--- src/rtl/fifo_ctrl_sclk.sv ---
// -----------------------------------------------------------------------------
// fifo_ctrl_sclk
//
// Single-clock FIFO controller that runs an external true dual-port RAM
// (true_dpram_sclk) as an N-deep FIFO. RAM port A is the write port, and
// RAM port B is the read port. Port B is held in read mode permanently.
// The block owns the write/read pointers and the fill count. It produces the
// status flags (full/empty), the watermark flags and the read-valid strobe.
//
// Optional feature macro: FIFO_ERR_FLAGS_EN
//   defined   : sticky overflow/underflow error flags, cleared only by reset
//   undefined : overflow/underflow tied to 0, no error registers
//
// Ports
//   clk          in   rising-edge clock
//   reset        in   synchronous, active-high reset
//   push         in   write request
//   data_in      in   write data
//   pop          in   read request
//   data_out     out  read data, taken straight from the RAM registered output
//   valid_out    out  data_out holds the word popped on the previous edge
//   full/empty   out  fill-count decodes
//   almost_full  out  fifo_count >= ALMOST_FULL_TH
//   almost_empty out  fifo_count <= ALMOST_EMPTY_TH
//   fifo_count   out  number of words stored
//   overflow     out  push attempted while full (sticky, optional)
//   underflow    out  pop attempted while empty (sticky, optional)
//   ram_*        out/in  RAM port A (write) and port B (read) connections
// -----------------------------------------------------------------------------
module fifo_ctrl_sclk #(
    parameter int LINE_SIZE       = 12,
    parameter int BLOCK_SIZE      = 8,   // must equal 2**ADDRESS_SIZE
    parameter int ADDRESS_SIZE    = 3,
    parameter int ALMOST_FULL_TH  = 6,
    parameter int ALMOST_EMPTY_TH = 2
) (
    input  logic                    clk,
    input  logic                    reset,
    input  logic                    push,
    input  logic [LINE_SIZE-1:0]    data_in,
    input  logic                    pop,
    output logic [LINE_SIZE-1:0]    data_out,
    output logic                    valid_out,
    output logic                    full,
    output logic                    empty,
    output logic                    almost_full,
    output logic                    almost_empty,
    output logic [ADDRESS_SIZE:0]   fifo_count,
    output logic                    overflow,
    output logic                    underflow,
    output logic [LINE_SIZE-1:0]    ram_data_w,
    output logic [ADDRESS_SIZE-1:0] ram_wr_ptr,
    output logic                    ram_wr_e,
    output logic [LINE_SIZE-1:0]    ram_data_r,
    output logic [ADDRESS_SIZE-1:0] ram_rd_ptr,
    output logic                    ram_rd_e,
    input  logic [LINE_SIZE-1:0]    ram_q_r
);

    localparam int CW = ADDRESS_SIZE + 1;

    logic [ADDRESS_SIZE-1:0] wr_ptr_q, wr_ptr_d;
    logic [ADDRESS_SIZE-1:0] rd_ptr_q, rd_ptr_d;
    logic [CW-1:0]           count_q,  count_d;
    logic                    valid_q;
    logic                    push_ok;
    logic                    pop_ok;

    // Status flags decode the registered count only, so they are glitch-free
    // relative to the current cycle's push/pop requests.
    assign full         = (count_q == CW'(BLOCK_SIZE));
    assign empty        = (count_q == '0);
    assign almost_full  = (count_q >= CW'(ALMOST_FULL_TH));
    assign almost_empty = (count_q <= CW'(ALMOST_EMPTY_TH));
    assign fifo_count   = count_q;

    // A push while full is dropped even if a pop frees a slot on the same
    // edge. A pop while empty is dropped even if a push lands on the same
    // edge. Because of this, the read address never collides with a live write.
    assign push_ok = push & ~full;
    assign pop_ok  = pop  & ~empty;

    always_comb begin
        wr_ptr_d = wr_ptr_q;
        rd_ptr_d = rd_ptr_q;
        count_d  = count_q;
        // Pointers wrap through natural ADDRESS_SIZE overflow.
        if (push_ok) wr_ptr_d = wr_ptr_q + 1'b1;
        if (pop_ok)  rd_ptr_d = rd_ptr_q + 1'b1;
        case ({push_ok, pop_ok})
            2'b10:   count_d = count_q + 1'b1;
            2'b01:   count_d = count_q - 1'b1;
            default: count_d = count_q;
        endcase
    end

    always_ff @(posedge clk) begin
        if (reset) begin
            wr_ptr_q <= '0;
            rd_ptr_q <= '0;
            count_q  <= '0;
            valid_q  <= 1'b0;
        end else begin
            wr_ptr_q <= wr_ptr_d;
            rd_ptr_q <= rd_ptr_d;
            count_q  <= count_d;
            // The RAM registers ram[rd_ptr] on the same edge as the pop. The
            // word is therefore presented together with this strobe.
            valid_q  <= pop_ok;
        end
    end

    assign valid_out = valid_q;
    assign data_out  = ram_q_r;

`ifdef FIFO_ERR_FLAGS_EN
    logic overflow_q;
    logic underflow_q;

    always_ff @(posedge clk) begin
        if (reset) begin
            overflow_q  <= 1'b0;
            underflow_q <= 1'b0;
        end else begin
            if (push & full)  overflow_q  <= 1'b1;
            if (pop  & empty) underflow_q <= 1'b1;
        end
    end

    assign overflow  = overflow_q;
    assign underflow = underflow_q;
`else
    assign overflow  = 1'b0;
    assign underflow = 1'b0;
`endif

    // RAM port A: write-only.
    assign ram_data_w = data_in;
    assign ram_wr_ptr = wr_ptr_q;
    assign ram_wr_e   = push_ok;

    // RAM port B: read-only. The write-enable is held at its read level, and
    // the write data is parked at zero.
    assign ram_data_r = '0;
    assign ram_rd_ptr = rd_ptr_q;
    assign ram_rd_e   = 1'b1;

endmodule

--- config.mk ---
export PLATFORM = ihp-sg13g2
export DESIGN_NAME = fifo_ctrl_sclk
export DESIGN_NICKNAME = d
export VERILOG_FILES = /design/src/rtl/fifo_ctrl_sclk.sv
export SDC_FILE = /design/constraint.sdc
export NUM_CORES = 1
export LEC_CHECK = 0
export ABC_AREA = 1
export BUFFER_PORTS_ARGS = -buffer_cell sg13g2_buf_2
export CAP_MARGIN = 15
export CORE_AREA = 17 17 80 83
export CTS_BUF_LIST = sg13g2_buf_16
export CTS_CLUSTER_SIZE = 7
export DETAILED_ROUTE_END_ITERATION = 8
export DIE_AREA = 0 0 97 100
export PLACE_DENSITY = 0.84
export SETUP_SLACK_MARGIN = 0.3
export SLEW_MARGIN = 20
export SYNTH_ARGS = -nofsm -noshare
export SYNTH_HDL_FRONTEND = slang
export SYNTH_SLANG_ARGS = --single-unit
--- constraint.sdc ---
create_clock -name clk -period 1.6 [get_ports clk]
set_input_delay 0.4 -clock clk [delete_from_list [all_inputs] [get_ports clk]]
set_output_delay 0.4 -clock clk [all_outputs]
set_load 0.1 [all_outputs]
# [Word level (Yosys, flattened, before mapping)]
# Index checks and enable logic that the tools add are counted.
[op_classes] n_eq_ne=3 addsub=4 reduce_logical=2 order_cmp=2 shift=0 mux=1 n_bitwise=4 multipliers=0 n_div=0
[ops] op="$pmux 4 s2" count=1
[ops] op="$add 3x1->3 const B" count=2
[ops] op="$add 4x1->4 const B" count=1
[ops] op="$eq 4x4->1 const B" count=1
[ops] op="$ge 4x3->1 const B" count=1
[ops] op="$le 4x2->1 const B" count=1
[ops] op="$logic_not 4->1" count=1
[ops] op="$sub 4x1->4 const B" count=1
[ops] op="$and 1x1->1" count=2
[ops] op="$eq 2x1->1 const B" count=1
[ops] op="$eq 2x2->1 const B" count=1
[ops] op="$not 1->1" count=2
[ops] op="$reduce_bool 2->1" count=1
[totals] mem_count=0 in_bits=28 latch_bits=0 mem_bits_rw=0 output_inout_bits=55 wordCells=20 rom_bits=0 reg_bits=11

# [Depth between registers and ports, before layout]
# Gate-level depths: netlist of run 1.
[logic_depth] ltp_word=5 ltp_mapped=12 ltp_nobuf=12

# [Worst setup path after synthesis of run 1]
# Ideal clock, no wire load.
[synth_timing] kind="register to output" startpoint="reg count_q[1] (netlist: fifo_count[1])" endpoint="out almost_full" n_path_buf=0 stages_incl_launch_ff=3 arrival_ns=1.348 required_ns=1.200 slack_ns=-0.148 cell_sequence="dfrbpq_1 -> inv_1 -> a21oi_1"
[synth_between] elab_chain_cells=1
[synth_lines] item="from (decl)" line="64" text="logic [CW-1:0] count_q, count_d;"
[synth_lines] item="from (signal assigned)" line="106" text="count_q <= count_d;"
[synth_lines] item="$ge 4x3->1" line="73" text="assign almost_full = (count_q >= CW'(ALMOST_FULL_TH));"
[synth_lines] item="to (decl)" line="46" text="output logic almost_full,"
# No other way between the ends.

# [Worst setup path after layout of run 1]
[layout_timing] startpoint="reg count_q[0] (netlist: fifo_count[0])" endpoint="out ram_wr_e"
[layout_between] elab_chain_cells=3
[layout_lines] item="$eq 4x4->1" line="71" text="assign full = (count_q == CW'(BLOCK_SIZE));"
[layout_lines] item="$not 1->1" line="80" text="assign push_ok = push & ~full;"
[layout_lines] item="$and 1x1->1" line="80"
[layout_lines] item="to (decl)" line="53" text="output logic ram_wr_e,"
# No other way between the ends.

==> results.md, run 1 <==
* H-tree depth at 1
* Area growth syn-to-layout at 15.7%
* Core box area at 3770 um^2
* Die area at 9700 um^2
* Tap Cells at 0
* Post-Syn Instances at 121
* Max_slew headroom at 91.0%
* CTS tree: done
* Gr ovfl total at 0
* Die height at 100 um
* Critical Path AT at 0.81 ns
* Startpoint Class: register
* Drt pass-1 iters at 4
* Pin count of the biggest net entering global routing at 8
* Ports at 83
* HP Class: reg -> reg
* Worst Hold End: ram_rd_ptr[2]
* DP Area at 1510 um^2
* Routed len/inst at 19.8 um
* Flop pwr share at 32.1%
* Hold Buf Count CTS at 0
* Max Slew Vio Count at 0
* Gpl congestion at 0.470
* Comb power frac at 43.9%
* Vias in the first global route at 641
* Clock power frac at 24.0%
* Max cap viols at 0
* Crit share post-route at 75.7%
* Switching part of the total at 43.5%
* Setup TNS at 0 ns
* Starting Density at 37.7%
* Final min period at 1.21 ns
* Syn avg cell area at 11.8 um^2
* FF-to-FF End: fifo_count[3]
* Post-synthesis cell type count at 18
* FMAX at 825 MHz
* PnR worst setup slack at 0.388 ns
* Post_cts resized at 0
* DRC at 0
* DP Worst Slack at 0.397 ns
* # nets final at 158
* Fraction of layout cells with a size suffix above 1 at 32.6%
* Outcome: completed
* Final non-filler cell area at 1650 um^2
* CTS Buffer Depth at 2
* Starting DRC count in detailed routing at 22
* Worst r2r src: fifo_count[0]
* DP HPWL at 2.15 mm
* RSZ-0062 raised after global routing: no
* Die Width at 97 um
* Hold wc startpoint: ram_rd_ptr[2]
* NetSw at 652 uW
* Mapped cell area at 1420 um^2
* GRT Total Usage at 4.06%
* Reg2Reg Setup Slack at 0.53 ns
* Seq cells post-synth at 11
* Rows at 16
* # setup viols final at 0
* Reg clk slew, reported paths at 0.02 ns
* Worst Tran Pin Value at 0.226 ns
* Minimum hold slack at 0.305 ns
* Worst-Skew Late Latency at 0.12 ns
* Count of final hold-check violations at 0
* Internal Power at 846 uW
* Root Buffer: buf_16
* Max-fanout violation count at 0
* Buffers on Ports at 19
* Synth warn at 1
* LEAKAGE at 0.139 uW
* Nature of the critical path endpoint: output pin
* Vias at 612
* WP data required at 1.20 ns
* Crit-path cells: nor2_2, nand2_2, nand2_2, inv_4, buf_2
* Power Dens Cells at 910 nW/um^2
* Number of setup buffers added after CTS at 0
* Number of CTS-inserted buffers at 3
* Global-route wire length before repair at 4.11 mm
* CP Class: reg -> out
* Area share of the largest cell type after synthesis at 37.8%
* Register area share after synthesis at 37.8%
* Wirelength, routed at 2.55 mm
* IR drop worst, VDD at 5.23 mV
* Dominant cell type by area after synthesis: dfrbpq_1
* Clk sink count at 11
* Antenna Diode Count at 0
* Crit-path max FO at 7
* Worst r2r path cells at 10
* Vias/cell at 4.74
* Routed Antenna Nets at 0
* Slowest CP cell: dfrbpq_2
* Cell count of the worst hold path at 1
* Clock skew at 0.000971 ns
* Top cells by area, synth: dfrbpq_1, buf_1, inv_1
* Slowest Stage Delay on Critical Path at 0.22 ns
* Worst path most repeated cell: nand2_2
* Initial antenna violation count at 0
-- sequential cells by signal, indices dropped and copies added, names as in the netlist --
signal and flops:
fifo_count 4, ram_rd_ptr 3, ram_wr_ptr 3, valid_out 1
-- layout by cell type (no fill, tap or decap), drive strengths merged --
cell | synthesis | routed
nand4 | 1 | 1
nor3 | 5 | 5
o21ai | 6 | 6
inv | 17 | 18
nor2 | 11 | 11
buf | 39 | 22
xnor2 | 3 | 3
tiehi | 1 | 12
nor2b | 5 | 5
nand2 | 14 | 14
a21oi | 7 | 7
tielo | 1 | 14
dfrbpq | 11 | 11
-- critical path, delay by kind of cell (launching register included) --
family                 cells  cell delay [ns]
AND/OR/NAND/NOR            3             0.25
flip-flops                 1             0.22
buffers and inverters      2             0.22
-- synthesized netlist by cell type (all sizes together) --
library cell   n
buf           39
inv           17
nand2         14
dfrbpq        11
nor2          11
a21oi          7
o21ai          6
nor2b          5
nor3           5
xnor2          3
nand4          1
tiehi          1
tielo          1
-- layer usage --
metal | routed length [um] | track usage [%] | share of wire (%)
Metal5 | 0 | 0 | 0
Metal4 | 33 | 0.0533 | 1.3
Metal3 | 1000 | 5.39 | 39
Metal2 | 1510 | 11.8 | 59
-- power groups by stage --
stage / combinational (uW) / clock, uW / sequential [uW]
3_3_place_gp: 648 / 0 / 482
6_report: 658 / 360 / 481
4_1_cts: 663 / 366 / 482
2_1_floorplan: 509 / 0 / 646
5_1_grt: 702 / 378 / 489
3_5_place_dp: 660 / 0 / 485
-- per-stage QoR --
stage          std cells  utilization, %  total power [uW]
2_1_floorplan        145               -              1150
3_3_place_gp         125            39.9              1130
3_5_place_dp         125            39.9              1140
4_1_cts              129            43.7              1510
5_1_grt              129            43.7              1570
6_report             129            43.7              1500
-- how the worst max path moves through the flow --
stage / endpoint / cells past startpoint / from / slack [ns]
floorplan: almost_empty / 3 / fifo_count[1] / 0.32
global placement: ram_wr_e / 4 / push / 0.41
detailed placement: fifo_count[3] / 9 / pop / 0.40
CTS: ram_wr_e / 5 / fifo_count[0] / 0.38
global route: ram_wr_e / 6 / fifo_count[3] / 0.33
finish: ram_wr_e / 5 / fifo_count[0] / 0.39
-- area by class of cell --
class                           instances  area (um^2)
Clock buffer                            3          136
Clock inverter                          1         5.44
Multi-Input combinational cell         52          497
Sequential cell                        11          546
Tie cell                               26          189
Timing Repair Buffer                   19          172
Fill cell                             246         2130
Inverter                               17          102
-- kinds of logic after synthesis --
kind of cell           Yosys count  share of synthesized area [%]
AO/OA/AOI/OAI                   13                           9.04
XOR/XNOR                         3                           3.06
buffers and inverters           56                           26.6
flip-flops                      11                           37.8
other                            2                           1.02
AND/OR/NAND/NOR                 36                           22.4
No activity file was read; power rests on OpenSTA's default activity.
==> inputs of run 2 (changes only) <==
--- a/config.mk
+++ b/config.mk
@@ -8,12 +8,12 @@
 export ABC_AREA = 1
 export BUFFER_PORTS_ARGS = -buffer_cell sg13g2_buf_2
 export CAP_MARGIN = 15
-export CORE_AREA = 17 17 80 83
+export CORE_MARGIN = 17
+export CORE_UTILIZATION = 35
 export CTS_BUF_LIST = sg13g2_buf_16
 export CTS_CLUSTER_SIZE = 7
 export DETAILED_ROUTE_END_ITERATION = 8
-export DIE_AREA = 0 0 97 100
-export PLACE_DENSITY = 0.84
+export PLACE_DENSITY = 0.85
 export SETUP_SLACK_MARGIN = 0.3
 export SLEW_MARGIN = 20
 export SYNTH_ARGS = -nofsm -noshare
==> constraint.sdc (replaced) <==
create_clock -name clk -period 1 [get_ports clk]
set_input_delay 0.25 -clock clk [delete_from_list [all_inputs] [get_ports clk]]
set_output_delay 0.25 -clock clk [all_outputs]
set_load 0.1 [all_outputs]
==> run 2 against run 1 <==
- the run now ends with negative setup slack unresolved
- non-clock buffer count is 41 higher
- first-iteration DRC count grew to 4.3 times the previous value
- critical endpoint is now fifo_count[3]
- cell area rose by 65%
==> results.md, run 2 (synthesized netlist as in run 1, its figures left out) <==
* Worst Path Buf+Inv at 2 (unchanged)
* Gpl congestion at 0.473 (+0.62%)
* Die height at 97.8 um (-2.2%)
* WP data required at 1.00 ns (-0.20 ns)
* Pwr Total at 3380 uW (+130%)
* Routed Antenna Nets at 0 (unchanged)
* Outcome: complete, but fails checks
* FMAX at 841 MHz
* # nets final at 199 (+26%)
* Initial antenna violation count at 0 (unchanged)
* Global-route wire length before repair at 5.82 mm (+42%)
* Crit share post-route at 119%
* Slowest Stage Delay on Critical Path at 0.19 ns (-0.03 ns)
* Slowest CP cell: dfrbpq_2
* Antenna Diode Count at 0 (unchanged)
* Crit-path cells: nor2_2, buf_2, a21oi_2, nand2_2, inv_2, nand4_1, nor2b_1, nand2_2, nand2_2, nor2b_2
* PnR worst setup slack at -0.189 ns (-0.578 ns)
* Filler Cells Inserted at 153 (-38%)
* Vias/cell at 5.44 (+15%)
* Final instance count without filler cells at 170 (+32%)
* Placed Cells at 134 (+7.2%)
* CP Class: reg -> reg
* Most common cell after layout, fill and taps aside: buf_1
* Buffers on Ports at 19 (unchanged)
* LEAKAGE at 0.111 uW (-20%)
* Final non-filler cell area at 2720 um^2 (+65%)
* Worst-Skew Late Latency at 0.12 ns (about the same)
* DP Area at 1640 um^2 (+9.0%)
* Metal4 wire length at 391 um (+1100%)
* Vias at 925 (+51%)
* Metal3 wire length at 1.73 mm (+73%)
* Max-fanout violation count at 0 (unchanged)
* Count of final hold-check violations at 0 (unchanged)
* Startpoint Class: register
* Tap Cells at 0 (unchanged)
* HP Class: reg -> reg
* Critical Path AT at 1.19 ns (+0.38 ns)
* Drt pass-1 iters at 4 (unchanged)
* Die area at 9560 um^2 (-1.4%)
* Area growth syn-to-layout at 91.1%
* Worst Tran Pin Value at 0.175 ns (-0.0506 ns)
* Max Slew Vio Count at 0 (unchanged)
* Power Dens Cells at 1240 nW/um^2 (+37%)
* Wirelength, routed at 4.64 mm (+82%)
* Rows at 16 (unchanged)
* Final min period at 1.19 ns
* Starting Density at 37.2% (-0.57 points)
* Clock skew at 0.000866 ns (-0.000105 ns)
* H-tree depth at 1 (unchanged)
* Max cap viols at 0 (unchanged)
* Gr ovfl total at 0 (unchanged)
* Vias in the first global route at 821 (+28%)
* Register bank with the most flops: fifo_count
* Number of CTS-inserted buffers at 3 (unchanged)
* Reg clk slew, reported paths at 0.02 ns (about the same)
* Die Width at 97.8 um (+0.81%)
* Failing checks: negative setup slack
* RSZ-0062 raised after global routing: yes
* Max reg flops at 4 (unchanged)
* Core box area at 3830 um^2 (+1.5%)
* Starting DRC count in detailed routing at 95 (+330%)
* Ports at 83 (unchanged)
* Max_slew headroom at 93.0% (+2.0 points)
* CTS Buffer Depth at 2 (unchanged)
* # setup viols final at 13 (+13)
* CP delay by family, top: simple AND/OR/NAND/NOR gates
* Pin count of the biggest net entering global routing at 8 (unchanged)
* DP HPWL at 2.24 mm (+4.0%)
* DP Worst Slack at -0.0655 ns (-0.462 ns)
* Root Buffer: buf_16
* Routed len/inst at 27.3 um (+38%)
* Commonest non-fill, non-tap cells in the layout: buf_1, buf_16, tielo, nand2_2, tiehi
* Fraction of layout cells with a size suffix above 1 at 51.2% (+19 points)
* Crit-path max FO at 5 (-2)
* DRC at 0 (unchanged)
* Wl on Metal2 at 2.52 mm (+66%)
* Minimum hold slack at 0.297 ns (-0.00826 ns)
* Nature of the critical path endpoint: register
* Clk sink count at 11 (unchanged)
* IR drop worst, VDD at 12.7 mV (+140%)
* GRT Total Usage at 5.86% (+1.8 points)
* CTS tree: done
* Worst path most repeated cell: nand2_2
-- run 2: layer usage --
metal	part of all wire (%)	up-vias	track usage, %
Metal4	8.4	0	0.470
Metal5	0	-	0
Metal2	54	442	17.5
Metal1	-	412	-
Metal3	37	71	6.96
-- run 2: worst paths after layout --
kind / from / end / slack [ns] / cells past startpoint
max reg2reg: fifo_count[1] / fifo_count[3] / -0.19 / 10
max: fifo_count[1] / fifo_count[3] / -0.19 / 10
min reg2reg: ram_rd_ptr[2] / ram_rd_ptr[2] / 0.30 / 1
min: ram_rd_ptr[2] / ram_rd_ptr[2] / 0.30 / 1
-- run 2: layout make-up --
type	instances	area [um^2]	share of cell area [%]
tie cells	26	189	6.93
flip-flops and latches	11	557	20.5
repair buffers	60	1130	41.5
clock buffers	3	136	5.00
clock inverters	1	5.44	0.200
multi-input cells	52	553	20.3
inverters	17	151	5.53
-- run 2: power by group --
group | internal, uW | switching, uW
combinational | 875 | 1140
sequential | 721 | 64.4
clock | 439 | 145
-- run 2: stage by stage --
stage | utilization [%] | TNS (ns)
2_1_floorplan | - | -0.962
3_3_place_gp | 42.9 | -0.00694
3_5_place_dp | 42.9 | -0.194
4_1_cts | 62.9 | -0.145
5_1_grt | 71.0 | -1.77
6_report | 71.0 | -1.05
-- run 2: timing repair --
action	CTS	global route
hold buffers	0	0
hold endpoints to repair	0	0
endpoints found under the setup margin	26	25
pin swaps	7	7
setup buffers	14	18
resized for setup	67	22
==> inputs of run 3 (changes only) <==
--- a/config.mk
+++ b/config.mk
@@ -7,13 +7,12 @@
 export LEC_CHECK = 0
 export ABC_AREA = 1
 export BUFFER_PORTS_ARGS = -buffer_cell sg13g2_buf_2
-export CAP_MARGIN = 15
 export CORE_MARGIN = 17
-export CORE_UTILIZATION = 35
-export CTS_BUF_LIST = sg13g2_buf_16
+export CORE_UTILIZATION = 36
+export CTS_BUF_LIST = sg13g2_buf_8
 export CTS_CLUSTER_SIZE = 7
 export DETAILED_ROUTE_END_ITERATION = 8
-export PLACE_DENSITY = 0.85
+export PLACE_DENSITY = 0.86
 export SETUP_SLACK_MARGIN = 0.3
 export SLEW_MARGIN = 20
 export SYNTH_ARGS = -nofsm -noshare
==> run 3 against run 2 <==
- the run still ends with negative setup slack unresolved
- power is 4.5% lower
- non-clock buffer count is 2 lower
- cell count is 1.2% lower
- sequential share of layout area is 0.34 points higher
- combinational power is 4% higher
- die area is 1.8% lower
- sequential power hardly changed
- global-route usage is 0.70 points lower
- fmax is 5.4% higher
- critical path type is now reg -> out
==> results.md, run 3 (synthesized netlist as in run 1, its figures left out) <==
* Nature of the critical path endpoint: output pin
* Initial antenna violation count at 0 (unchanged)
* Metal3 wire length at 1.62 mm (-6.3%)
* Final min period at 1.13 ns (-0.0612 ns)
* Power Dens Cells at 1210 nW/um^2 (-2.6%)
* Critical path origin: fifo_count[3]
* Gr ovfl total at 0 (unchanged)
* Vias in the first global route at 736 (-10%)
* GRT Total Usage at 5.16% (-0.70 points)
* Antenna Diode Count at 0 (unchanged)
* Number of CTS-inserted buffers at 3 (unchanged)
* Die Width at 96.9 um (-0.91%)
* Crit-path max FO at 3 (-2)
* # nets final at 197 (-1.0%)
* CP Class: reg -> out
* Crit-path cells: nor2_2, buf_2, buf_1, o21ai_1, inv_2, buf_16
* Outcome: complete, but fails checks
* Metal4 Use GR at 0% (-0.47 points)
* Drt pass-1 iters at 4 (unchanged)
* Gpl congestion at 0.473 (unchanged)
* Tap Cells at 0 (unchanged)
* Setup crit end: almost_empty
* Minimum hold slack at 0.327 ns (+0.0307 ns)
* Max cap viols at 0 (unchanged)
* Starting Density at 37.7% (+0.57 points)
* Max_slew headroom at 94.5% (+1.5 points)
* Reg area at 555 um^2 (-0.33%)
* Max Slew Vio Count at 0 (unchanged)
* Max-fanout violation count at 0 (unchanged)
* Clk sink count at 11 (unchanged)
* Metal4 wire length at 362 um (-7.4%)
* Critical Path AT at 0.88 ns (-0.31 ns)
* HP Class: in -> reg
* CTS Buffer Depth at 2 (unchanged)
* Slowest CP cell: dfrbpq_2
* Vias at 903 (-2.4%)
* Count of final hold-check violations at 0 (unchanged)
* Buffers on Ports at 19 (unchanged)
* Reg clk slew, reported paths at 0.03 ns (about the same)
* Wl on Metal2 at 2.61 mm (+3.7%)
* Wirelength, routed at 4.60 mm (-0.90%)
* Global-route wire length before repair at 5.18 mm (-11%)
* RSZ-0062 raised after global routing: yes
* Reg2Reg Setup Slack at -0.12 ns (+0.07 ns)
* Register bank with the most flops: fifo_count
* LEAKAGE at 0.113 uW (+1.6%)
* DP HPWL at 2.10 mm (-6.2%)
* Routed Antenna Nets at 0 (unchanged)
* Failing checks: negative setup slack
* Fraction of layout cells with a size suffix above 1 at 52.4% (+1.2 points)
* Rows at 16 (unchanged)
* Worst r2r src: fifo_count[3]
* PnR worst setup slack at -0.128 ns (+0.0612 ns)
* FMAX at 886 MHz (+5.4%)
* Startpoint Class: register
* Crit share post-route at 113% (-6.1 points)
* DRC at 0 (unchanged)
* CTS tree: done
* Routed len/inst at 27.4 um (+0.27%)
* Most common cell after layout, fill and taps aside: buf_1
* Metal3 Track Usage GR at 5.77% (-1.2 points)
* Die area at 9390 um^2 (-1.8%)
* IR drop worst, VDD at 11.5 mV (-9.5%)
* Ports at 83 (unchanged)
* Max reg flops at 4 (unchanged)
* Vias/cell at 5.38 (-1.2%)
* Commonest non-fill, non-tap cells in the layout: buf_1, buf_8, tielo, nand2_2, buf_16
* H-tree depth at 1 (unchanged)
* Multi-input logic area at 566 um^2 (+2.3%)
* Root Buffer: buf_8
* Filler Cells Inserted at 135 (-12%)
* Starting DRC count in detailed routing at 100 (+5.3%)
* Pin count of the biggest net entering global routing at 8 (unchanged)
* Core box area at 3770 um^2 (-1.5%)
* Die height at 96.9 um (-0.91%)
* Worst Tran Pin Value at 0.138 ns (-0.0376 ns)
* Worst r2r path cells at 12 (+2)
* Area growth syn-to-layout at 87.4%
* WP data required at 0.75 ns (-0.25 ns)
* Slowest Stage Delay on Critical Path at 0.21 ns (+0.02 ns)
* Pwr Total at 3230 uW (-4.5%)
* Clock skew at 0.00249 ns (+0.00163 ns)
* FF-to-FF End: fifo_count[3]
* Worst-Skew Late Latency at 0.13 ns (about the same)
* Busiest layer in global routing: Metal2
* # setup viols final at 10 (-3)
* Metal2 usage at 16.4% (-1.1 points)
## run 3: cell count changes in the layout (fill, tap and decap cells not counted), moves of 2 or more
| cell | previous run | this run |
|---|---|---|
| buf_8 | 11 | 15 |
| nor3_2 | 1 | 3 |
| buf_1 | 25 | 22 |
| nor3_1 | 4 | 2 |
| buf_16 | 16 | 13 |
## run 3: power by group
part / switching, uW / internal [uW]
combinational: 1150 / 942
clock: 124 / 224
sequential: 67.0 / 718
## run 3: layout make-up
class | instances | area share, %
clock inverter | 1 | 0.204
tie | 26 | 7.07
sequential | 11 | 20.8
timing repair buffer | 58 | 42.6
multi-input combinational | 52 | 21.2
inverter | 17 | 5.44
clock buffer | 3 | 2.65
## run 3: worst min-delay path by stage
stage / cells after the start / startpoint / end
floorplan: 1 / reset / ram_wr_ptr[2]
global placement: 1 / ram_rd_ptr[2] / ram_rd_ptr[2]
detailed placement: 1 / ram_rd_ptr[2] / ram_rd_ptr[2]
CTS: 1 / ram_rd_ptr[2] / ram_rd_ptr[2]
global route: 2 / reset / ram_wr_ptr[2]
finish: 2 / reset / ram_wr_ptr[2]
## run 3: worst max-delay path: cells and delay by family, from the launching register on
family | cells | cell delay [ns]
AOI/OAI and AO/OA | 1 | 0.06
buffers and inverters | 4 | 0.35
DFF | 1 | 0.21
and+or+nand+nor | 1 | 0.12
## run 3: repair_timing
item | in CTS | in global routing
resized for setup | 60 | 26
setup buffers | 14 | 18
pin swaps | 8 | 9
hold buffers | 0 | 0
cloned | 0 | 0
setup endpoints to repair | 26 | 25
## run 3: metal layers
layer   up-vias  share of wire, %
Metal5        -                 0
Metal4        0               7.9
Metal3       61                35
Metal2      436                57
Metal1      406                 -
## run 3: stage by stage
stage,util [%],instances,setup TNS (ns),setup slack (ns),instance area [um^2]
finish,70.7,168,-0.739,-0.128,2670
global route,70.7,168,-1.39,-0.200,2670
CTS,60.2,150,-0.0603,-0.0264,2270
detailed placement,43.1,132,-0.126,-0.0390,1630
global placement,43.1,132,-0.00529,-0.00529,1630
floorplan,-,145,-0.962,-0.196,1710
